<file path="src/rtl/cpu_types_pkg.sv">
// cpu_types_pkg: shared CPU datapath types, including the hazard sequencer states.
// Rev 1.0
`default_nettype none
package cpu_types_pkg;
  typedef logic [4:0] regbits_t;

  localparam logic [31:0] NOP_WORD = 32'h0000_0000;

  typedef enum logic [1:0] {
    RUN    = 2'd0,
    LDUSE  = 2'd1,
    DWAIT  = 2'd2,
    HALTED = 2'd3
  } hzd_state_t;
endpackage
`default_nettype wire

</file>
<file path="src/rtl/sat_counter.sv">
// sat_counter: event counter that sticks at its all-ones value instead of wrapping.
// Rev 1.0
`default_nettype none
module sat_counter #(
  parameter int CNT_W = 16
) (
  input  logic             CLK,
  input  logic             RST,
  input  logic             inc,
  output logic [CNT_W-1:0] count
);
  always_ff @(posedge CLK) begin
    if (RST) begin
      count <= '0;
    end else if (inc && (count != {CNT_W{1'b1}})) begin
      count <= count + CNT_W'(1);
    end
  end
endmodule
`default_nettype wire

</file>
<file path="src/rtl/hazard_controller.sv">
// hazard_controller: per-cycle advance/hold/flush control for the 5-stage pipeline latches.
// Rev 1.0
`default_nettype none
module hazard_controller
  import cpu_types_pkg::*;
#(
  parameter int REG_W         = 5,
  parameter int CNT_W         = 16,
  parameter int LDUSE_BUBBLES = 1
) (
  input  logic             CLK,
  input  logic             RST,
  input  logic [REG_W-1:0] ifid_rs,
  input  logic [REG_W-1:0] ifid_rt,
  input  logic             idex_memread,
  input  logic [REG_W-1:0] idex_rt,
  input  logic             exmem_dreq,
  input  logic             dhit,
  input  logic             ihit,
  input  logic             exmem_pcsrc,
  input  logic             exmem_halt,
  output logic             pc_en,
  output logic             ifid_en,
  output logic             idex_en,
  output logic             exmem_en,
  output logic             memwb_en,
  output logic             ifid_flush,
  output logic             idex_flush,
  output logic             exmem_flush,
  output logic             halted,
  output logic [CNT_W-1:0] stall_cnt,
  output logic [CNT_W-1:0] flush_cnt
);
  localparam logic [1:0] BUB_INIT = 2'(LDUSE_BUBBLES - 1);

  hzd_state_t state, state_nx;
  logic       saved_lduse, saved_lduse_nx;
  logic [1:0] bub, bub_nx;
  logic       ldhaz;
  logic       flush_inc;
  logic       stall_inc;

  assign ldhaz  = idex_memread && (idex_rt != '0) &&
                  ((idex_rt == ifid_rs) || (idex_rt == ifid_rt));
  assign halted = (state == HALTED);

  always_comb begin
    state_nx       = state;
    saved_lduse_nx = saved_lduse;
    bub_nx         = bub;
    flush_inc      = 1'b0;
    {pc_en, ifid_en, idex_en, exmem_en, memwb_en} = 5'b11111;
    {ifid_flush, idex_flush, exmem_flush}         = 3'b000;
    if (RST) begin
      {pc_en, ifid_en, idex_en, exmem_en, memwb_en} = 5'b00000;
      {ifid_flush, idex_flush, exmem_flush}         = 3'b111;
    end else if (state == HALTED) begin
      {pc_en, ifid_en, idex_en, exmem_en, memwb_en} = 5'b00000;
    end else if (state == DWAIT) begin
      // Bubble count is untouched while waiting, so LDUSE resumes exactly where it froze.
      if (dhit) begin
        state_nx = saved_lduse ? LDUSE : RUN;
      end else begin
        {pc_en, ifid_en, idex_en, exmem_en, memwb_en} = 5'b00000;
      end
    end else if (exmem_dreq && !dhit) begin
      {pc_en, ifid_en, idex_en, exmem_en, memwb_en} = 5'b00000;
      state_nx       = DWAIT;
      saved_lduse_nx = (state == LDUSE);
    end else if (exmem_halt) begin
      pc_en = 1'b0;
      {ifid_flush, idex_flush, exmem_flush} = 3'b111;
      state_nx = HALTED;
    end else if (exmem_pcsrc) begin
      {ifid_flush, idex_flush, exmem_flush} = 3'b111;
      flush_inc = 1'b1;
      state_nx  = RUN;
      bub_nx    = 2'd0;
    end else if (state == RUN && ldhaz) begin
      pc_en      = 1'b0;
      ifid_en    = 1'b0;
      idex_flush = 1'b1;
      if (LDUSE_BUBBLES > 1) begin
        state_nx = LDUSE;
        bub_nx   = BUB_INIT;
      end
    end else if (state == LDUSE) begin
      pc_en      = 1'b0;
      ifid_en    = 1'b0;
      idex_flush = 1'b1;
      bub_nx     = bub - 2'd1;
      if (bub == 2'd1) begin
        state_nx = RUN;
      end
    end else if (!ihit) begin
      pc_en      = 1'b0;
      ifid_flush = 1'b1;
    end
  end

  always_ff @(posedge CLK) begin
    if (RST) begin
      state       <= RUN;
      saved_lduse <= 1'b0;
      bub         <= 2'd0;
    end else begin
      state       <= state_nx;
      saved_lduse <= saved_lduse_nx;
      bub         <= bub_nx;
    end
  end

  assign stall_inc = !RST && !pc_en && !halted;

  sat_counter #(.CNT_W(CNT_W)) u_stall_cnt (
    .CLK   (CLK),
    .RST   (RST),
    .inc   (stall_inc),
    .count (stall_cnt)
  );

  sat_counter #(.CNT_W(CNT_W)) u_flush_cnt (
    .CLK   (CLK),
    .RST   (RST),
    .inc   (flush_inc),
    .count (flush_cnt)
  );
endmodule
`default_nettype wire

</file>
<file path="config.mk">
export PLATFORM = ihp-sg13g2
export DESIGN_NAME = hazard_controller
export DESIGN_NICKNAME = d
export VERILOG_FILES = /design/src/rtl/cpu_types_pkg.sv /design/src/rtl/sat_counter.sv /design/src/rtl/hazard_controller.sv
export SDC_FILE = /design/constraint.sdc
export NUM_CORES = 1
export LEC_CHECK = 0
export BUFFER_PORTS_ARGS = -buffer_cell sg13g2_buf_4
export CAP_MARGIN = 20
export CORE_ASPECT_RATIO = 0.6
export CORE_UTILIZATION = 49
export DETAILED_ROUTE_END_ITERATION = 10
export MAX_ROUTING_LAYER = Metal4
export PLACE_DENSITY = 0.88
export SLEW_MARGIN = 20
export SYNTH_ARGS = -nofsm -noshare
export SYNTH_HDL_FRONTEND = slang
export SYNTH_SLANG_ARGS = --single-unit
</file>
<file path="constraint.sdc">
create_clock -name CLK -period 1.25 [get_ports CLK]
set_input_delay 0.125 -clock CLK [delete_from_list [all_inputs] [get_ports CLK]]
set_output_delay 0.125 -clock CLK [all_outputs]
set_load 0.005 [all_outputs]
</file>
==> flow_summary.ini, run 1 <==
[min_path]
hp-class = input port to flop
whs_path_depth = 3
min_to = u_stall_cnt.count[7]
hp-start = RST

[floorplanning]
die_area_mm2 = 0.01627
tap_cells = 0
pin_count = 64
coreArea_mm2 = 0.008034
start_util_pct = 51.31
row_count = 18
die_x_um = 153.4
die_h_um = 106.0

[worst_setup_path]
rr_endpoint = u_stall_cnt.count[11]
crit_chain = buf_2 -> nor3_2 -> buf_1 -> buf_1 -> nand4_1 -> o21ai_1 -> buf_2 -> and4_1 -> mux2_1
r2r-start = state[0]
critPathMaxFanout = 4
critPathLaunchType = flop
cp.required_ps = 1360
cpPeakStageDelay_ps = 190
reg2reg_depth = 9
cpLargestDelayFamily = buffers and inverters
worst_setup_path_end_kind = flop
crit_buf_inv = 4
reg2reg_slack_ps = -180
slowest_stage = dfrbpq_2
crit_type = flop to flop
worst_ep_arrival_time_ps = 1540

[power_and_ir_drop]
powerDensity_mw_per_mm2 = 402.4
p_leak_nw = 163.8
finalPower_w = 0.002490
ir_worst_vdd_uv = 4912

[global_route]
grt_max_degree = 9
grt_usage_pct = 11.34
grt_overflow = 0
grt_pass1_wl_mm = 14.87
first_global_vias = 2421
antenna_found_initial = 0

[route]
drt_iter0_markers = 215
wirelength_mm = 10.72
drc = 0
wl_metal3_mm = 4.618
wl_metal4_um = 889
via_per_inst = 5.589
dr.pass1.iters = 6
avgRoutedWirePerCell_um = 23.46
ant_nets = 0
wirelength_metal2_mm = 5.213
dr_total_vias = 2554

[sta]
maxSlewViolCount = 0
finalCriticalPeriod_ps = 1430
whs_ps = 169.7
period_share_pct = 114.4
worstMarginPinSlew_ps = 202.8
setup_violations = 21
finalHoldViolations = 0
finalWorstSetupSlack_ps = -180.3
skew_ps = 7.800
drv_fanout = 0
fmax_mhz = 699.2
rsz0062_at_grt = yes
slew_headroom_pct = 91.91

[clock_tree]
root_buffer = buf_4
cts_max_path_buffers = 2
cts-htree-levels = 3
cts_buffers = 9
numClockSinks = 37
clkTransAtPathRegs_ps = 40
clk-insertion-delay-late_ps = 220
cts_tree = done

[synth]
synth_area_mm2 = 0.004122
yosysWarningCount = 1
synth_area_per_cell_um2 = 15.56
ys_types = 33
ys_seq_elements = 37
ys_seq_area_share_pct = 43.97
syn_inst = 265

[final_layout]
final_util_pct = 77.03
fill_cells = 329
drive_gt1_share_pct = 25.16
fin_area_mm2 = 0.006189
area_growth_pct = 50.13
final_cell_mix = buf_1, buf_4, tiehi
fin_nets = 479
n_antenna_cell = 0
final_common_cell = buf_1

[place]
io_buffers = 63
dp_worst_setup_slack_ps = -85.19
gp_congestion = 0.6391
dp_hpwl_mm = 7.431
placedInstanceArea_mm2 = 0.005637

[status]
status = finished with violations
violations = negative setup slack

[flow_run]
cap_violations = 0
## synth_stat cells, drive strengths merged
| cell | count | share of area, % |
|---|---|---|
| mux2 | 9 | 4.0 |
| and4 | 9 | 3.3 |
| xor2 | 21 | 7.4 |
| nand2b | 3 | 0.66 |
| a221oi | 1 | 0.35 |
| a22oi | 2 | 0.53 |
| xnor2 | 1 | 0.35 |
| tiehi | 1 | 0.18 |
| and3 | 1 | 0.31 |
| nor2b | 8 | 1.8 |
| nor4 | 2 | 0.79 |
| a21o | 11 | 3.4 |
| or4 | 1 | 0.35 |
| nand3 | 18 | 4.0 |
| inv | 18 | 2.4 |
| and2 | 10 | 2.2 |
| nor2 | 33 | 5.8 |
| buf | 9 | 2.7 |
| nor3 | 10 | 2.4 |
| nand2 | 12 | 2.1 |
| or2 | 2 | 0.48 |
| dfrbpq | 37 | 44 |
| o21ai | 19 | 4.2 |
| nand4 | 9 | 2.4 |
| a21oi | 18 | 4.1 |
## worst register-to-register path, stage by stage, from the launching register on
cell,delay (ps)
dfrbpq_2,190
buf_2,80
nor3_2,110
buf_1,90
buf_1,70
nand4_1,130
o21ai_1,170
buf_2,160
and4_1,160
mux2_1,160
## worst max-delay path by stage
stage                               startpoint                     to  cells after the start
after floorplan           u_stall_cnt.count[7]  u_stall_cnt.count[11]                      6
after global placement    u_stall_cnt.count[3]  u_stall_cnt.count[11]                      7
after detailed placement            idex_rt[1]  u_stall_cnt.count[11]                      8
after CTS                 u_stall_cnt.count[1]  u_stall_cnt.count[11]                      7
after global routing                  state[0]  u_stall_cnt.count[11]                      8
final                                 state[0]  u_stall_cnt.count[11]                      9
## cells by family (layout without fill, tap and decap cells)
group                  after synthesis  in the layout  share of synthesized area, %
other                                1             37                        0.1761
AO/OA/AOI/OAI                       51             51                         12.54
XOR/XNOR                            22             22                         7.747
multiplexers                         9              9                         3.961
flip-flops                          37             37                         43.97
buffers and inverters               27            183                         5.150
AND/OR/NAND/NOR                    118            118                         26.45
## layer usage
metal,part of all wire (%),global-route usage (%),up-vias
Metal2,49,20.61,1127
Metal4,8.3,0,0
Metal3,43,12.84,130
Metal1,-,-,1297
Metal5,0,-,-
## stage by stage
stage                     std cells  TNS [ps]
final                           457     -1742
after CTS                       435    -376.3
after global placement          414    -172.0
after global routing            457     -3629
after floorplan                 301         0
after detailed placement        414    -827.6
## sequential cells by signal (all words and copies together) (netlist names)
name and cells:
u_flush_cnt.count 16, state 2, u_stall_cnt.count 16, bub 2
saved_lduse 1
## power by group
part           switching [W]  total [W]  internal [W]
registers         0.00000717    0.00163       0.00162
logic               0.000158   0.000314      0.000155
clock network       0.000277   0.000548      0.000271
## layout make-up
cell class / count / area (um^2) / area share [%]
clock buffer: 9 / 130.6 / 2.111
clock inverter: 3 / 16.33 / 0.2639
inverter: 18 / 112.5 / 1.818
multi-input combinational: 200 / 2161 / 34.92
sequential: 37 / 1820 / 29.40
tie: 37 / 268.5 / 4.339
timing repair buffer: 153 / 1680 / 27.15
## what timing repair did
action                                  CTS  global route
setup buffers                            10            22
gates resized for setup                  15            19
hold buffers                              0             0
pin swaps                                18            18
endpoints found under the setup margin   26            30
Power figures use the tool's default switching activity.
==> inputs of run 2 (changes only) <==
--- a/config.mk
+++ b/config.mk
@@ -11,7 +11,7 @@
 export CORE_UTILIZATION = 49
 export DETAILED_ROUTE_END_ITERATION = 10
 export MAX_ROUTING_LAYER = Metal4
-export PLACE_DENSITY = 0.88
+export PLACE_DENSITY = 0.78
 export SLEW_MARGIN = 20
 export SYNTH_ARGS = -nofsm -noshare
 export SYNTH_HDL_FRONTEND = slang
==> constraint.sdc (replaced) <==
create_clock -name CLK -period 1.3 [get_ports CLK]
set_input_delay 0.13 -clock CLK [delete_from_list [all_inputs] [get_ports CLK]]
set_output_delay 0.13 -clock CLK [all_outputs]
set_load 0.05 [all_outputs]
==> run 2 against run 1 <==
Net effect: the run still ends with negative setup slack unresolved; worst setup slack gained 89 ps; count of clock-buffer cells in the layout grew 4; highest routed layer unchanged; critical path depth shrank 1; via count shrank 3.6%; core utilization grew 0.72 points; sequential power shrank 4%.
==> flow_summary.ini, run 2 (synthesized netlist as in run 1, its figures left out) <==
[status]
status = finished with violations
violations = negative setup slack

[final_layout]
register_area_mm2 = 0.001840
biggestRegsByFlops = u_flush_cnt.count: 16 flops, u_stall_cnt.count: 16 flops
n_antenna_cell = 0
drive_gt1_share_pct = 28.88
final_cell_mix = buf_1, buf_4, tiehi
final_common_cell = buf_1
area_growth_pct = 51.54
fin_nets = 475
fill_cells = 336
multiInputGateArea_mm2 = 0.002177

[worst_setup_path]
slowest_stage = or4_1
critPathMaxFanout = 4
reg2reg_depth = 8
critPathLaunchType = flop
worst_ep_arrival_time_ps = 1500
crit_chain = o21ai_1 -> buf_2 -> nand2_2 -> a21o_1 -> buf_2 -> or4_1 -> a21oi_2 -> mux2_1
cp-startpoint = state[0]
reg2reg_slack_ps = -90
r2r-start = state[0]
cp-endpoint = u_stall_cnt.count[3]
rr_endpoint = u_stall_cnt.count[3]
cp_common_cell = buf_2
crit_type = flop to flop
worst_setup_path_end_kind = flop
cp.required_ps = 1410
cpPeakStageDelay_ps = 250

[clock_tree]
cts_tree = done
cts_buffers = 9
numClockSinks = 37
root_buffer = buf_4
clkTransAtPathRegs_ps = 50
clk-insertion-delay-late_ps = 230
cts_max_path_buffers = 2
postCtsHoldBufs = 0
cts-htree-levels = 3

[route]
drc = 0
wl_metal3_mm = 4.490
ant_nets = 0
wl_metal4_um = 288
dr_total_vias = 2461
wirelength_mm = 9.722
dr.pass1.iters = 4
via_per_inst = 5.385
avgRoutedWirePerCell_um = 21.27
drt_iter0_markers = 122
wirelength_metal2_mm = 4.943

[global_route]
grtUsagemetal4_pct = 0.1181
grt_max_degree = 9
busiest_layer = Metal2
first_global_vias = 2526
grt_usage_pct = 11.45
antenna_found_initial = 0
grt_pass1_wl_mm = 15.20
grt_overflow = 0
metal3_usage_pct = 13.50
use_metal2_pct = 19.96

[place]
dp_hpwl_mm = 7.416
gp_congestion = 0.6255
io_buffers = 63

[floorplanning]
row_count = 18
pin_count = 64
start_util_pct = 51.31
die_h_um = 106.0
die_area_mm2 = 0.01627
tap_cells = 0
die_x_um = 153.4
coreArea_mm2 = 0.008034

[sta]
finalWorstSetupSlack_ps = -91.32
worstMarginPinSlew_ps = 187.4
whs_ps = 207.1
finalHoldViolations = 0
period_share_pct = 107.0
finalCriticalPeriod_ps = 1391
drv_fanout = 0
skew_ps = 10.47
maxSlewViolCount = 0
setup-tns-final_ps = -420.4
slew_headroom_pct = 92.52
rsz0062_at_grt = yes
fmax_mhz = 718.7
setup_violations = 13

[flow_run]
cap_violations = 0

[power_and_ir_drop]
pwr-share-comb_pct = 14.7
p_seq_share_pct = 62.2
p_leak_nw = 162.3
power.switching_w = 0.0004991
p_sw_share_pct = 19.79
powerDensity_mw_per_mm2 = 403.7
intPower_w = 0.002022
p_clk_share_pct = 23.1
ir_worst_vdd_uv = 5740

[min_path]
hp-class = input port to flop
## run 2: changes by cell type in the layout (fill, tap and decap cells not counted), moves of 2 or more
cell / change
dfrbpq_1: -11
dfrbpq_2: +11
a21o_1: -2
a21o_2: +2
buf_1: -2
buf_2: +2
buf_4: -2
buf_8: +2
## run 2: per-stage QoR
step                      setup slack [ps]  power [W]  utilization (%)  instance area [um^2]  std cells
after floorplan                     -55.06   0.001761                -                  4416        301
after global placement              -31.13   0.001881            70.69                  5679        417
after detailed placement            -50.56   0.001885            70.69                  5679        417
after CTS                           -41.91   0.002491            74.91                  6018        441
after global routing                -178.4   0.002611            77.76                  6247        457
final                               -91.32   0.002522            77.76                  6247        457
## run 2: metal layers
metal   share of wire (%)  vias up
Metal1                  -     1288
Metal2                 51     1094
Metal3                 46       79
Metal4                3.0        0
Metal5                  0        -
## run 2: critical path, delay by kind of cell, from the launching register on
kind / cells / cell delay (ps)
mux: 1 / 160
simple gates: 2 / 300
buf+inv: 2 / 220
compound gates: 3 / 380
flops: 1 / 200
## run 2: what timing repair did
action / 4_1_cts / 5_1_grt
pin swaps: 7 / 20
setup buffers: 8 / 17
resized for setup: 20 / 21
setup endpoints to repair: 18 / 30
## run 2: worst min-delay path by stage
stage	start	endpoint	slack, ps	cells after the start
2_1_floorplan	RST	u_flush_cnt.count[15]	250	2
3_3_place_gp	bub[1]	bub[1]	300	2
3_5_place_dp	bub[1]	bub[1]	310	2
4_1_cts	exmem_pcsrc	bub[0]	190	4
5_1_grt	exmem_pcsrc	bub[0]	200	4
6_report	exmem_pcsrc	bub[0]	210	4
## run 2: power by group through the flow
stage	combinational [W]	sequential, W	clock (W)
3_3_place_gp	0.000296	0.00158	0
4_1_cts	0.000329	0.00157	0.000595
5_1_grt	0.000397	0.00157	0.000647
2_1_floorplan	0.000158	0.00160	0
3_5_place_dp	0.000299	0.00159	0
6_report	0.000371	0.00157	0.000583
## run 2: area by class of cell
class,instances,share of cell area (%)
multi-input combinational,200,34.85
timing repair buffer,149,26.78
clock inverter,3,0.2614
sequential,37,29.45
tie,37,4.299
inverter,18,1.801
clock buffer,13,2.556
==> inputs of run 3 (changes only) <==
--- a/config.mk
+++ b/config.mk
@@ -8,10 +8,9 @@
 export BUFFER_PORTS_ARGS = -buffer_cell sg13g2_buf_4
 export CAP_MARGIN = 20
 export CORE_ASPECT_RATIO = 0.6
-export CORE_UTILIZATION = 49
+export CORE_UTILIZATION = 35
 export DETAILED_ROUTE_END_ITERATION = 10
 export MAX_ROUTING_LAYER = Metal4
-export PLACE_DENSITY = 0.78
 export SLEW_MARGIN = 20
 export SYNTH_ARGS = -nofsm -noshare
 export SYNTH_HDL_FRONTEND = slang
==> constraint.sdc (replaced) <==
create_clock -name CLK -period 1.3 [get_ports CLK]
set_input_delay 0.13 -clock CLK [delete_from_list [all_inputs] [get_ports CLK]]
set_output_delay 0.13 -clock CLK [all_outputs]
set_load 0.005 [all_outputs]
==> run 3 against run 2 <==
Net effect: the run still ends with negative setup slack unresolved; combinational power decreased by 31%; worst setup slack better by 76 ps; wire length fell by 6.3%; clock skew down 6.9 ps; non-clock buffer count down 24; core utilization decreased by 24 points; largest cell class unchanged; clock power up 44%; first-iteration DRC count decreased by 4.9%; cell count down 6.1%; sequential share of layout area rose by 0.92 points; critical path depth is the same.
==> flow_summary.ini, run 3 (synthesized netlist as in run 1, its figures left out) <==
[status]
status = finished with violations
violations = negative setup slack

[final_layout]
fill_cells = 649
drive_gt1_share_pct = 24.71
final_cell_mix = buf_4, buf_1, tiehi
fin_nets = 451
fin_area_mm2 = 0.005993
final_common_cell = buf_4
n_antenna_cell = 0
fin_cells = 429
final_util_pct = 54.05
biggestRegsByFlops = u_flush_cnt.count: 16 flops, u_stall_cnt.count: 16 flops
area_growth_pct = 45.38

[global_route]
grt_usage_pct = 8.455
first_global_vias = 2471
grt_overflow = 0
antenna_found_initial = 0
grt_pass1_wl_mm = 14.53
grt_max_degree = 9

[sta]
maxSlewViolCount = 0
setup-tns-final_ps = -15.53
finalHoldViolations = 0
period_share_pct = 101.2
slew_headroom_pct = 91.43
finalWorstSetupSlack_ps = -15.53
finalCriticalPeriod_ps = 1316
skew_ps = 3.621
rsz0062_at_grt = yes
worstMarginPinSlew_ps = 214.8
setup_violations = 1
fmax_mhz = 760.2
drv_fanout = 0

[clock_tree]
numClockSinks = 37
cts_max_path_buffers = 2
clk-insertion-delay-late_ps = 170
cts_tree = done
cts_buffers = 9
root_buffer = buf_8
cts-htree-levels = 3
clkTransAtPathRegs_ps = 30
postCtsHoldBufs = 0

[worst_setup_path]
critPathLaunchType = flop
worst_ep_arrival_time_ps = 1370
worst_setup_path_end_kind = flop
crit_type = flop to flop
reg2reg_slack_ps = -20
cpPeakStageDelay_ps = 190
critPathMaxFanout = 5
slowest_stage = and4_2
cp.required_ps = 1350
crit_chain = and4_2 -> buf_1 -> nand4_1 -> a21o_1 -> o21ai_1 -> buf_2 -> and4_1 -> mux2_1

[min_path]
hp-class = input port to flop

[route]
drc = 0
wirelength_metal2_mm = 4.555
drt_iter0_markers = 116
wl_metal4_um = 61
dr.pass1.iters = 4
wirelength_mm = 9.109
via_per_inst = 5.287
wl_metal3_mm = 4.492
avgRoutedWirePerCell_um = 21.23
ant_nets = 0
dr_total_vias = 2268

[floorplanning]
row_count = 21
start_util_pct = 37.18
die_x_um = 175.1
coreArea_mm2 = 0.01109
die_h_um = 119.1
die_area_mm2 = 0.02085
pin_count = 64
tap_cells = 0

[place]
dp_cells = 411
gp_congestion = 0.6282
placedInstanceArea_mm2 = 0.005610
dp_worst_setup_slack_ps = -36.56
dp_hpwl_mm = 7.470
io_buffers = 63

[power_and_ir_drop]
powerDensity_mw_per_mm2 = 444.7
ir_worst_vdd_uv = 8466
p_leak_nw = 352.3

[flow_run]
cap_violations = 0
[run 3: final timing paths]
path                              from                     to  cells past startpoint
hold / removal                     RST  u_stall_cnt.count[11]                      3
hold reg to reg            saved_lduse            saved_lduse                      2
setup reg to reg  u_stall_cnt.count[7]  u_stall_cnt.count[11]                      8
setup / recovery  u_stall_cnt.count[7]  u_stall_cnt.count[11]                      8
[run 3: routing by layer]
| metal | part of all wire [%] | GRT usage [%] | vias up |
|---|---|---|---|
| Metal2 | 50 | 13.60 | 1011 |
| Metal3 | 49 | 10.91 | 16 |
| Metal1 | - | - | 1241 |
| Metal4 | 0.67 | 0 | 0 |
| Metal5 | 0 | - | - |
[run 3: through the flow]
step           power (W)  hold slack [ps]
3_3_place_gp    0.001824            302.5
5_1_grt         0.002752            226.0
6_report        0.002665            215.4
2_1_floorplan   0.001706            250.8
4_1_cts         0.002669            207.8
3_5_place_dp    0.001825            309.3
[run 3: area by class of cell]
class                           count  area [um^2]  area share (%)
Clock buffer                        9        212.3           3.542
Clock inverter                      3        16.33          0.2725
Inverter                           18        99.79           1.665
Multi-Input combinational cell    200         2156           35.97
Sequential cell                    37         1820           30.37
Tie cell                           37        268.5           4.481
Timing Repair Buffer              125         1421           23.71
[run 3: what timing repair did]
item                                    CTS  global route
pin swaps                                 7            13
endpoints found under the setup margin   17            32
setup buffers                             4             2
resized for setup                         2            19
[run 3: power breakdown]
| part | internal, W | switching [W] |
|---|---|---|
| Clock | 0.000515 | 0.000322 |
| Sequential | 0.00157 | 0.00000607 |
| Combinational | 0.000125 | 0.000131 |
| Total | 0.00221 | 0.000460 |
[run 3: critical path: cells and delay by family (launching register included)]
family,cells,cell delay (ps)
compound gates,2,180
buf+inv,2,230
flops,1,180
mux,1,150
simple gates,3,460
